`src/rtl/mem_arbiter.sv`:
```
// Two-port (fetch / data) round-robin arbiter in front of a shared, synchronous-read memory slice.
// Each granted request runs to completion before the next grant is made.
module mem_arbiter #(
    parameter int unsigned ADDR_W = 11
) (
    input  logic              clk,
    input  logic              reset,
    input  logic              i_req,
    input  logic [ADDR_W-1:0] i_addr,
    output logic              i_ack,
    output logic [31:0]       i_rdata,
    output logic              i_err,
    input  logic              d_req,
    input  logic              d_we,
    input  logic [1:0]        d_width,
    input  logic              d_signed,
    input  logic [ADDR_W-1:0] d_addr,
    input  logic [31:0]       d_wdata,
    output logic              d_ack,
    output logic [31:0]       d_rdata,
    output logic              d_err,
    output logic              m_ren,
    output logic              m_wen,
    output logic [1:0]        m_width_mode,
    output logic              m_signed_mode,
    output logic [ADDR_W-1:0] m_addr,
    output logic [31:0]       m_wdata,
    input  logic [31:0]       m_rdata,
    output logic              busy
);

    typedef enum logic [2:0] {StIdle, StRdAddr, StRdData, StWr, StErr} state_e;

    state_e              state_q, state_d;
    logic                grant_q;       // 1 = data port owns the current transaction
    logic                last_grant_q;  // 1 = data port was granted last
    logic [ADDR_W-1:0]   addr_q;
    logic [1:0]          width_q;
    logic                signed_q;
    logic [31:0]         wdata_q;
    logic                i_ack_q, d_ack_q, i_err_q, d_err_q;
    logic [31:0]         i_rdata_q, d_rdata_q;

    logic                i_pend, d_pend, pick_d, start, sel_fault;
    logic [ADDR_W-1:0]   sel_addr;
    logic [1:0]          sel_width;
    logic                sel_signed, sel_we;

    // A port whose ack is showing this cycle is not yet eligible again.
    assign i_pend = i_req & ~i_ack_q;
    assign d_pend = d_req & ~d_ack_q;
    assign pick_d = d_pend & (~i_pend | ~last_grant_q);
    assign start  = (state_q == StIdle) & (i_pend | d_pend);

    always_comb begin
        sel_addr   = pick_d ? d_addr : i_addr;
        sel_width  = pick_d ? d_width : 2'b00;
        sel_signed = pick_d & d_signed;
        sel_we     = pick_d & d_we;
        sel_fault  = (sel_width == 2'b11) ||
                     ((sel_width == 2'b00) && (sel_addr[1:0] != 2'b00)) ||
                     ((sel_width == 2'b01) && (sel_addr[1:0] == 2'b11));
    end

    always_comb begin
        state_d = state_q;
        unique case (state_q)
            StIdle: begin
                if (start) begin
                    if (sel_fault)   state_d = StErr;
                    else if (sel_we) state_d = StWr;
                    else             state_d = StRdAddr;
                end
            end
            StRdAddr: state_d = StRdData;
            StRdData: state_d = StIdle;
            StWr:     state_d = StIdle;
            StErr:    state_d = StIdle;
            default:  state_d = StIdle;
        endcase
    end

    always_ff @(posedge clk or posedge reset) begin
        if (reset) begin
            state_q      <= StIdle;
            grant_q      <= 1'b0;
            last_grant_q <= 1'b1;
            addr_q       <= '0;
            width_q      <= 2'b00;
            signed_q     <= 1'b0;
            wdata_q      <= '0;
            i_ack_q      <= 1'b0;
            d_ack_q      <= 1'b0;
            i_err_q      <= 1'b0;
            d_err_q      <= 1'b0;
            i_rdata_q    <= '0;
            d_rdata_q    <= '0;
        end else begin
            state_q <= state_d;
            if (start) begin
                grant_q      <= pick_d;
                last_grant_q <= pick_d;
                addr_q       <= sel_addr;
                width_q      <= sel_width;
                signed_q     <= sel_signed;
                wdata_q      <= pick_d ? d_wdata : 32'h0;
            end
            i_ack_q <= 1'b0;
            d_ack_q <= 1'b0;
            i_err_q <= 1'b0;
            d_err_q <= 1'b0;
            if (state_q == StRdData || state_q == StWr || state_q == StErr) begin
                i_ack_q <= ~grant_q;
                d_ack_q <= grant_q;
                i_err_q <= ~grant_q & (state_q == StErr);
                d_err_q <= grant_q & (state_q == StErr);
            end
            if (state_q == StRdData) begin
                if (grant_q) d_rdata_q <= m_rdata;
                else         i_rdata_q <= m_rdata;
            end
        end
    end

    // Slice controls are pure decodes of the state so reset clears them without a clock.
    always_comb begin
        m_ren         = (state_q == StRdAddr) || (state_q == StRdData);
        m_wen         = (state_q == StWr);
        m_addr        = (m_ren || m_wen) ? addr_q : '0;
        m_width_mode  = (m_ren || m_wen) ? width_q : 2'b00;
        m_signed_mode = m_ren ? signed_q : 1'b0;
        m_wdata       = m_wen ? wdata_q : 32'h0;
        busy          = (state_q != StIdle);
    end

    assign i_ack   = i_ack_q;
    assign d_ack   = d_ack_q;
    assign i_err   = i_err_q;
    assign d_err   = d_err_q;
    assign i_rdata = i_rdata_q;
    assign d_rdata = d_rdata_q;

endmodule
```
`config.mk`:
```
export PLATFORM = asap7
export DESIGN_NAME = mem_arbiter
export DESIGN_NICKNAME = d
export VERILOG_FILES = /design/src/rtl/mem_arbiter.sv
export SDC_FILE = /design/constraint.sdc
export NUM_CORES = 1
export LEC_CHECK = 0
export BUFFER_PORTS_ARGS = -buffer_cell BUFx2_ASAP7_75t_R
export CORE_MARGIN = 1
export CORE_UTILIZATION = 47
export CORNER = BC
export CTS_CLUSTER_DIAMETER = 40
export DETAILED_ROUTE_END_ITERATION = 16
export PLACE_DENSITY = 0.89
export SLEW_MARGIN = 40
export SYNTH_ARGS = -nofsm -noshare
export SYNTH_HDL_FRONTEND = slang
export SYNTH_SLANG_ARGS = --single-unit
```
`constraint.sdc`:
```
# times in ps, capacitances in fF
create_clock -name clk -period 320 [get_ports clk]
set_input_delay 32 -clock clk [delete_from_list [all_inputs] [get_ports clk]]
set_output_delay 32 -clock clk [all_outputs]
set_load 2 [all_outputs]
```
==> flow_summary.ini, run 1 <==
[drt]
drt_iter0_drc = 265
wl_m4_um = 284
vias = 6792
drtAntennaViolNets = 0
drc_errors = 0
dr.pass1.iters = 4
drt_wl_total_um = 2060
wl_per_cell_um = 1.81
m3_length_um = 1010
viasPerCell = 5.99
wl_m2_um = 658

[cells_and_area]
final-seq-area_sq_um = 45.1
multiInputGateArea_sq_um = 29.1
stdcell_count = 1133
layout_common_cells = BUFx2, DFFASRHQNx1, TIEHIx1
area_delta_synth_final_pct = 44.5
antenna_cells = 0
drive_gt1_frac = 0.514
stdcell_area_sq_um = 119
layout_commonest_cell = BUFx2
nets = 1118
nFillCells = 807

[sta]
period_needed_ps = 290
slew_headroom = 0.576
fin_crit_sh = 0.905
rsz0062_at_grt = false
fin_setup_tns_ps = 0
worst_hold_slack_ps = 3.40
final_hold_viol_count = 0
worst_slew_pin_slew_ps = 136
max_freq_mhz = 3450
setup_viol = 0
finClkSkew_ps = 5.94
maxSlewViolCount = 0

[worst_setup_path]
crit_chain = INVx2, OR3x1, BUFx3, NOR2x1, BUFx2
setup.worst_path.class = reg2out
crit_path_end_kind = primary output
crit_required_ps = 288
cp_slowest_stage_delay_ps = 71
setup.worst_path.start = state_q[2]
cp.arrival_ps = 258
worst_setup_path_start_kind = flip-flop
critPathMaxFanout = 33
cp_slowest_cell = DFFASRHQNx1
r2r-start = state_q[2]

[pwr]
finalPower_w = 0.00334
ir_worst_vdd_v = 0.00685
power.leakage_nw = 56.3
p_per_area_nw_per_um2 = 28000

[floorplan]
ioPinCount = 211
start_util = 0.482
fp.dieW_um = 15.3
die_h_um = 15.3
fp.coreArea_sq_um = 171
die_area_sq_um = 233
rows = 48

[clock_tree]
cts_resized = 0
clk_pin_slew_worst_paths_ps = 11
root_buffer = BUFx4
clockBufferDepth = 2
postCtsSetupBuffers = 0
clkSinkCount = 119
tritoncts = done
clk_latency_ps = 63
cts_made_buffers = 17
htreeDepth = 4

[placed_design]
place_congestion = 0.592
io_buffer_count = 210
hpwl_um = 1350
dp_cells = 951
post_dp_cell_area_sq_um = 103

[synth]
ys_async_sr_fraction = 1.00
ys.flop_type = DFFASRHQNx1
synth_top_area_share = 0.546
syn_inst = 553
syn_area_sq_um = 82.7
synth_warnings = 1
synth.distinct_cells = 26
ys_ff_latch = 119
seq_area_frac_synth = 0.546
synth.area.top_cells = DFFASRHQNx1, OA21x2, NAND2x1
synth_top_area_cell = DFFASRHQNx1
avgSynthCellArea_sq_um = 0.149

[global_route]
grt_overflow = 0
m4_usage = 0.0560
grt_pass1_wl_um = 3210
grt_use_m3 = 0.216
m2_usage = 0.225
first_global_vias = 6517
grt_max_degree = 62
grt-busiest-layer = M2
grt_use_total = 0.109

[job]
cap_violations = 0

[run_status]
status = finished, final reports clean

[hold_path]
hp-start = d_wdata[15]
hold_class = in2reg
[worst paths after layout]
| path | end | slack [ps] | cells after the start |
|---|---|---|---|
| max in group asynchronous | i_rdata[28] | 222 | 4 |
| worst min-delay path | wdata_q[15] | 3 | 4 |
| min in group asynchronous | d_ack | 10 | 3 |
| worst max register to register | d_rdata[11] | 78 | 5 |
| worst min register to register | d_ack | 40 | 1 |
| worst max-delay path | m_wdata[5] | 30 | 5 |
[power by group]
group | switching, W | internal [W]
clock network | 0.000249 | 0.000396
logic | 0.000704 | 0.000771
registers | 0.000245 | 0.000980
total | 0.00120 | 0.00215
[cell usage after synthesis (2+ instances only)]
library cell and n:
OR4x1 2, AO22x2 28, INVx1 110, OA211x2 12, NOR2x1 47, AND2x2 4, AOI21x1 2, BUFx3 9
BUFx2 14, OR3x1 2, OAI21x1 3, AO21x1 12, AND3x1 4, NAND2x1 79, OA21x2 77, AO21x2 3
BUFx6f 12, DFFASRHQNx1 119, AO22x1 7
[state kept, by name, indices dropped and copies added (netlist names)]
register      flops
addr_q           11
d_ack             1
d_err             1
d_rdata          32
grant_q           1
i_ack             1
i_err             1
i_rdata          32
last_grant_q      1
signed_q          1
state_q           3
wdata_q          32
width_q           2
[metal layers]
layer / vias up / part of all wire
M1: 2549 / -
M2: 3565 / 0.32
M3: 558 / 0.49
M4: 120 / 0.14
M5: 0 / 0.053
M6: 0 / 0
M7: - / 0
[area by class of cell]
class / instances / share of cell area
sequential: 119 / 0.378
multi-input combinational: 287 / 0.244
timing repair buffer: 369 / 0.228
tie: 119 / 0.0436
inverter: 111 / 0.0409
clock buffer: 23 / 0.0367
tap: 96 / 0.0234
clock inverter: 9 / 0.00635
[kinds of logic (layout without fill, tap and decap cells)]
kind of cell	count (synthesis)	after routing	synth area share
simple gates	142	142	0.154
compound gates	144	144	0.196
flops	119	119	0.546
buf+inv	146	512	0.102
xor+xnor	1	1	0.00194
other cells	1	119	0.000529
[through the flow]
| stage | setup WS, ps | util |
|---|---|---|
| CTS | 34.4 | 0.696 |
| finish | 30.3 | 0.697 |
| global placement | 90.1 | 0.603 |
| detailed placement | 84.5 | 0.603 |
| floorplan | 130 | - |
| global route | 22.8 | 0.697 |
[critical path: cells and delay by family (launching register included)]
family	cells	cell delay (ps)
simple gates	2	40
buf+inv	3	71
flops	1	71
[repair_timing]
action                                 CTS  global route
endpoints found under the hold margin  111             2
hold buffers                           148             2
setup endpoints to repair                0             0
(Power assumes the default switching activity.)
==> run 2: changes to the inputs <==
==> constraint.sdc (replaced) <==
# times in ps, capacitances in fF
create_clock -name clk -period 320 [get_ports clk]
set_input_delay 32 -clock clk [delete_from_list [all_inputs] [get_ports clk]]
set_output_delay 32 -clock clk [all_outputs]
set_load 10 [all_outputs]
==> flow_summary.ini, run 2 (synthesis gave the netlist of run 1 again) <==
[run_status]
status = finished, final reports clean

[clock_tree]
clk_pin_slew_worst_paths_ps = 11
cts_made_buffers = 17
clockBufferDepth = 2
htreeDepth = 4
cts_resized = 0
tritoncts = done
clkSinkCount = 119
clk_latency_ps = 61
root_buffer = BUFx4
postCtsSetupBuffers = 0

[floorplan]
start_util = 0.482
ioPinCount = 211
die_area_sq_um = 233
fp.dieW_um = 15.3
fp.coreArea_sq_um = 171
die_h_um = 15.3
rows = 48

[cells_and_area]
layout_common_cells = BUFx2, DFFASRHQNx1, TIEHIx1
area_delta_synth_final_pct = 44.3
nFillCells = 788
nets = 1114
final-seq-area_sq_um = 45.1
antenna_cells = 0
drive_gt1_frac = 0.512
layout_commonest_cell = BUFx2
multiInputGateArea_sq_um = 29.1
utilization = 0.696

[worst_setup_path]
critPathMaxFanout = 33
cp.arrival_ps = 269
r2r-start = last_grant_q
worst_setup_path_start_kind = flip-flop
crit_required_ps = 288
crit_path_end_kind = primary output
setup.worst_path.start = state_q[2]
crit_buf_inv = 3
r2r_cells = 3
endpoint = m_wdata[0]
cp_slowest_stage_delay_ps = 71
reg2reg_to = wdata_q[19]
crit_chain = INVx2, OR3x1, BUFx3, NOR2x1, BUFx2
setup.worst_path.class = reg2out
r2r_slack_ps = 70
path_depth = 5
cpLargestDelayFamily = buffers and inverters
cp_slowest_cell = DFFASRHQNx1

[drt]
dr.pass1.iters = 4
wl_per_cell_um = 1.76
drt_iter0_drc = 227
vias = 6768
viasPerCell = 5.99
drt_wl_total_um = 1990
drc_errors = 0
drtAntennaViolNets = 0

[global_route]
first_global_vias = 6572
grt_pass1_wl_um = 3140
grt_use_total = 0.106
grt_overflow = 0
grt_max_degree = 62

[pwr]
ir_worst_vdd_v = 0.00815
power.leakage_nw = 56.1
p_per_area_nw_per_um2 = 33100

[sta]
final_hold_viol_count = 0
worst_slew_pin_slew_ps = 157
fin_setup_tns_ps = 0
max_freq_mhz = 3320
maxSlewViolCount = 0
slew_headroom = 0.510
fin_crit_sh = 0.942
rsz0062_at_grt = false
period_needed_ps = 301
setup_viol = 0
finClkSkew_ps = 3.86

[placed_design]
hpwl_um = 1330
io_buffer_count = 210
place_congestion = 0.583

[job]
cap_violations = 0

[hold_path]
hold_class = in2async
## run 2: repair_timing
item	in CTS	in global routing
hold buffers	146	0
setup endpoints to repair	0	0
endpoints found under the hold margin	110	0
## run 2: metal layers
metal / wire length [um] / up-vias / global-route usage
M4: 283 / 109 / 0.0472
M2: 625 / 3562 / 0.218
M7: 0 / - / 0
M1: - / 2541 / -
M5: 109 / 0 / 0.0408
M6: 0 / 0 / 0
M3: 973 / 556 / 0.213
## run 2: final cells by class
| type | instances | area share |
|---|---|---|
| clock buffer | 20 | 0.0331 |
| clock inverter | 12 | 0.0110 |
| multi-input combinational | 287 | 0.244 |
| tie | 119 | 0.0436 |
| tap | 96 | 0.0235 |
| timing repair buffer | 365 | 0.226 |
| sequential | 119 | 0.378 |
| inverter | 111 | 0.0409 |
## run 2: worst min path at each step
stage	from	to	cells past startpoint
after floorplan	d_signed	signed_q	1
after CTS	i_addr[1]	addr_q[1]	3
final	reset	i_rdata[20]	2
after detailed placement	grant_q	d_ack	1
after global placement	d_wdata[5]	wdata_q[5]	2
after global routing	i_addr[1]	addr_q[1]	3
## run 2: where the power goes
part	total, W	internal (W)	switching (W)
registers	0.00122	0.000980	0.000244
logic	0.00209	0.000780	0.00131
clock network	0.000631	0.000367	0.000263
total	0.00395	0.00213	0.00182
## run 2: through the flow
step | hold slack (ps) | total power [W] | area, sq um | setup WS, ps | instances
final | 0.370 | 0.00395 | 119 | 18.6 | 1129
after global routing | 0.157 | 0.00405 | 119 | 8.88 | 1129
after CTS | 0.606 | 0.00394 | 119 | 21.7 | 1129
after detailed placement | 45.7 | 0.00327 | 103 | 83.4 | 951
after global placement | 45.4 | 0.00325 | 103 | 86.0 | 951
after floorplan | 33.8 | 0.00296 | 87.8 | 118 | 671
==> run 3: changes to the inputs <==
REMOVE_ABC_BUFFERS = 1   (was default)
==> flow_summary.ini, run 3 (synthesis gave the netlist of run 1 again) <==
[run_status]
status = finished, final reports clean

[drt]
viasPerCell = 6.08
wl_per_cell_um = 1.81
drc_errors = 0
drt_iter0_drc = 188
drt_wl_total_um = 2050
vias = 6871
dr.pass1.iters = 4
drtAntennaViolNets = 0

[pwr]
finalPower_w = 0.00397
clockPowerShare = 0.160
internal_power_w = 0.00217
switching_share = 0.454
pwr-share-seq = 0.308
power.leakage_nw = 56.4
p_sw_w = 0.00180
ir_worst_vdd_v = 0.00788
power_frac_comb = 0.532
p_per_area_nw_per_um2 = 33200

[sta]
maxSlewViolCount = 0
worst_slew_pin_slew_ps = 139
setup_viol = 0
final_hold_viol_count = 0
finClkSkew_ps = 3.87
slew_headroom = 0.565
rsz0062_at_grt = false
max_freq_mhz = 3280
period_needed_ps = 305
fin_crit_sh = 0.953

[cells_and_area]
layout_commonest_cell = BUFx2
layout_common_cells = BUFx2, DFFASRHQNx1, TIEHIx1
utilization = 0.696
nets = 1116
antenna_cells = 0
drive_gt1_frac = 0.513
area_delta_synth_final_pct = 44.4

[clock_tree]
htreeDepth = 4
cts_resized = 0
root_buffer = BUFx4
postCtsHoldBufs = 147
clockBufferDepth = 2
tritoncts = done
cts_made_buffers = 17
clkSinkCount = 119
postCtsSetupBuffers = 0
clk_latency_ps = 61
clk_pin_slew_worst_paths_ps = 10

[worst_setup_path]
r2r_cells = 4
crit_path_end_kind = primary output
crit_required_ps = 288
setup.worst_path.class = reg2out
cp.arrival_ps = 273
crit_chain = INVx2, OR3x1, BUFx3, NOR2x1, BUFx2
worst_setup_path_start_kind = flip-flop
cp_slowest_stage_delay_ps = 70
cp_slowest_cell = DFFASRHQNx1
critPathMaxFanout = 33

[floorplan]
die_area_sq_um = 233
fp.coreArea_sq_um = 171
start_util = 0.482
ioPinCount = 211
die_h_um = 15.3
rows = 48
fp.dieW_um = 15.3

[global_route]
grt_overflow = 0
grt_use_total = 0.109
grt_max_degree = 54
grt_pass1_wl_um = 3200
first_global_vias = 6586

[placed_design]
place_congestion = 0.578
io_buffer_count = 210
hpwl_um = 1370

[job]
cap_violations = 0

[hold_path]
hold_class = in2async
-- run 3: cell count changes in the layout (fill, tap and decap cells not counted) --
cell          delta
BUFx6f           +2
CKINVDCx5p33     -1
INVx5            -4
BUFx8            +3
BUFx3            -2
INVx3            +2
INVx4            -3
BUFx2            +4
-- run 3: area by class of cell --
class / count / area (sq um)
Multi-Input combinational cell: 287 / 29.1
Inverter: 111 / 4.88
Timing Repair Buffer: 367 / 27.2
Tie cell: 119 / 5.21
Clock buffer: 25 / 4.62
Sequential cell: 119 / 45.1
Fill cell: 714 / 52.1
Clock inverter: 6 / 0.467
Tap cell: 96 / 2.80
-- run 3: worst max-delay path, delay by kind of cell, from the launching register on --
| kind | cells | cell delay (ps) |
|---|---|---|
| buf+inv | 3 | 78 |
| simple gates | 2 | 41 |
| flops | 1 | 70 |
-- run 3: metal layers --
layer / GRT usage / part of all wire / up-vias / wire length (um)
M1: - / - / 2544 / -
M2: 0.218 / 0.31 / 3604 / 634
M3: 0.233 / 0.52 / 564 / 1060
M4: 0.0381 / 0.11 / 159 / 220
M5: 0.0438 / 0.064 / 0 / 131
M6: 0 / 0 / 0 / 0
M7: 0 / 0 / - / 0
-- run 3: worst paths after layout --
| path | slack (ps) | startpoint | to |
|---|---|---|---|
| setup / recovery | 15 | state_q[2] | m_wdata[15] |
| hold / removal | 1 | reset | d_rdata[16] |
| setup reg to reg | 61 | state_q[1] | wdata_q[4] |
| hold reg to reg | 46 | grant_q | d_ack |
| max in group asynchronous | 236 | reset | d_rdata[28] |
| min in group clk | 6 | d_addr[0] | state_q[0] |
-- run 3: power by group through the flow --
stage | Combinational, W | Sequential, W | Clock, W
floorplan | 0.00169 | 0.00120 | 0
global placement | 0.00203 | 0.00122 | 0
detailed placement | 0.00205 | 0.00122 | 0
CTS | 0.00210 | 0.00122 | 0.000640
global route | 0.00217 | 0.00124 | 0.000660
finish | 0.00211 | 0.00122 | 0.000635
-- run 3: per-stage QoR --
step	hold slack [ps]	setup TNS [ps]	instance area, sq um	cells	setup WS (ps)
floorplan	33.8	-22.1	84.3	636	-22.1
global placement	45.0	0	104	951	75.7
detailed placement	44.7	0	104	951	72.4
CTS	0.385	0	119	1129	22.2
global route	0.0951	0	119	1130	4.98
finish	1.44	0	119	1130	15.2
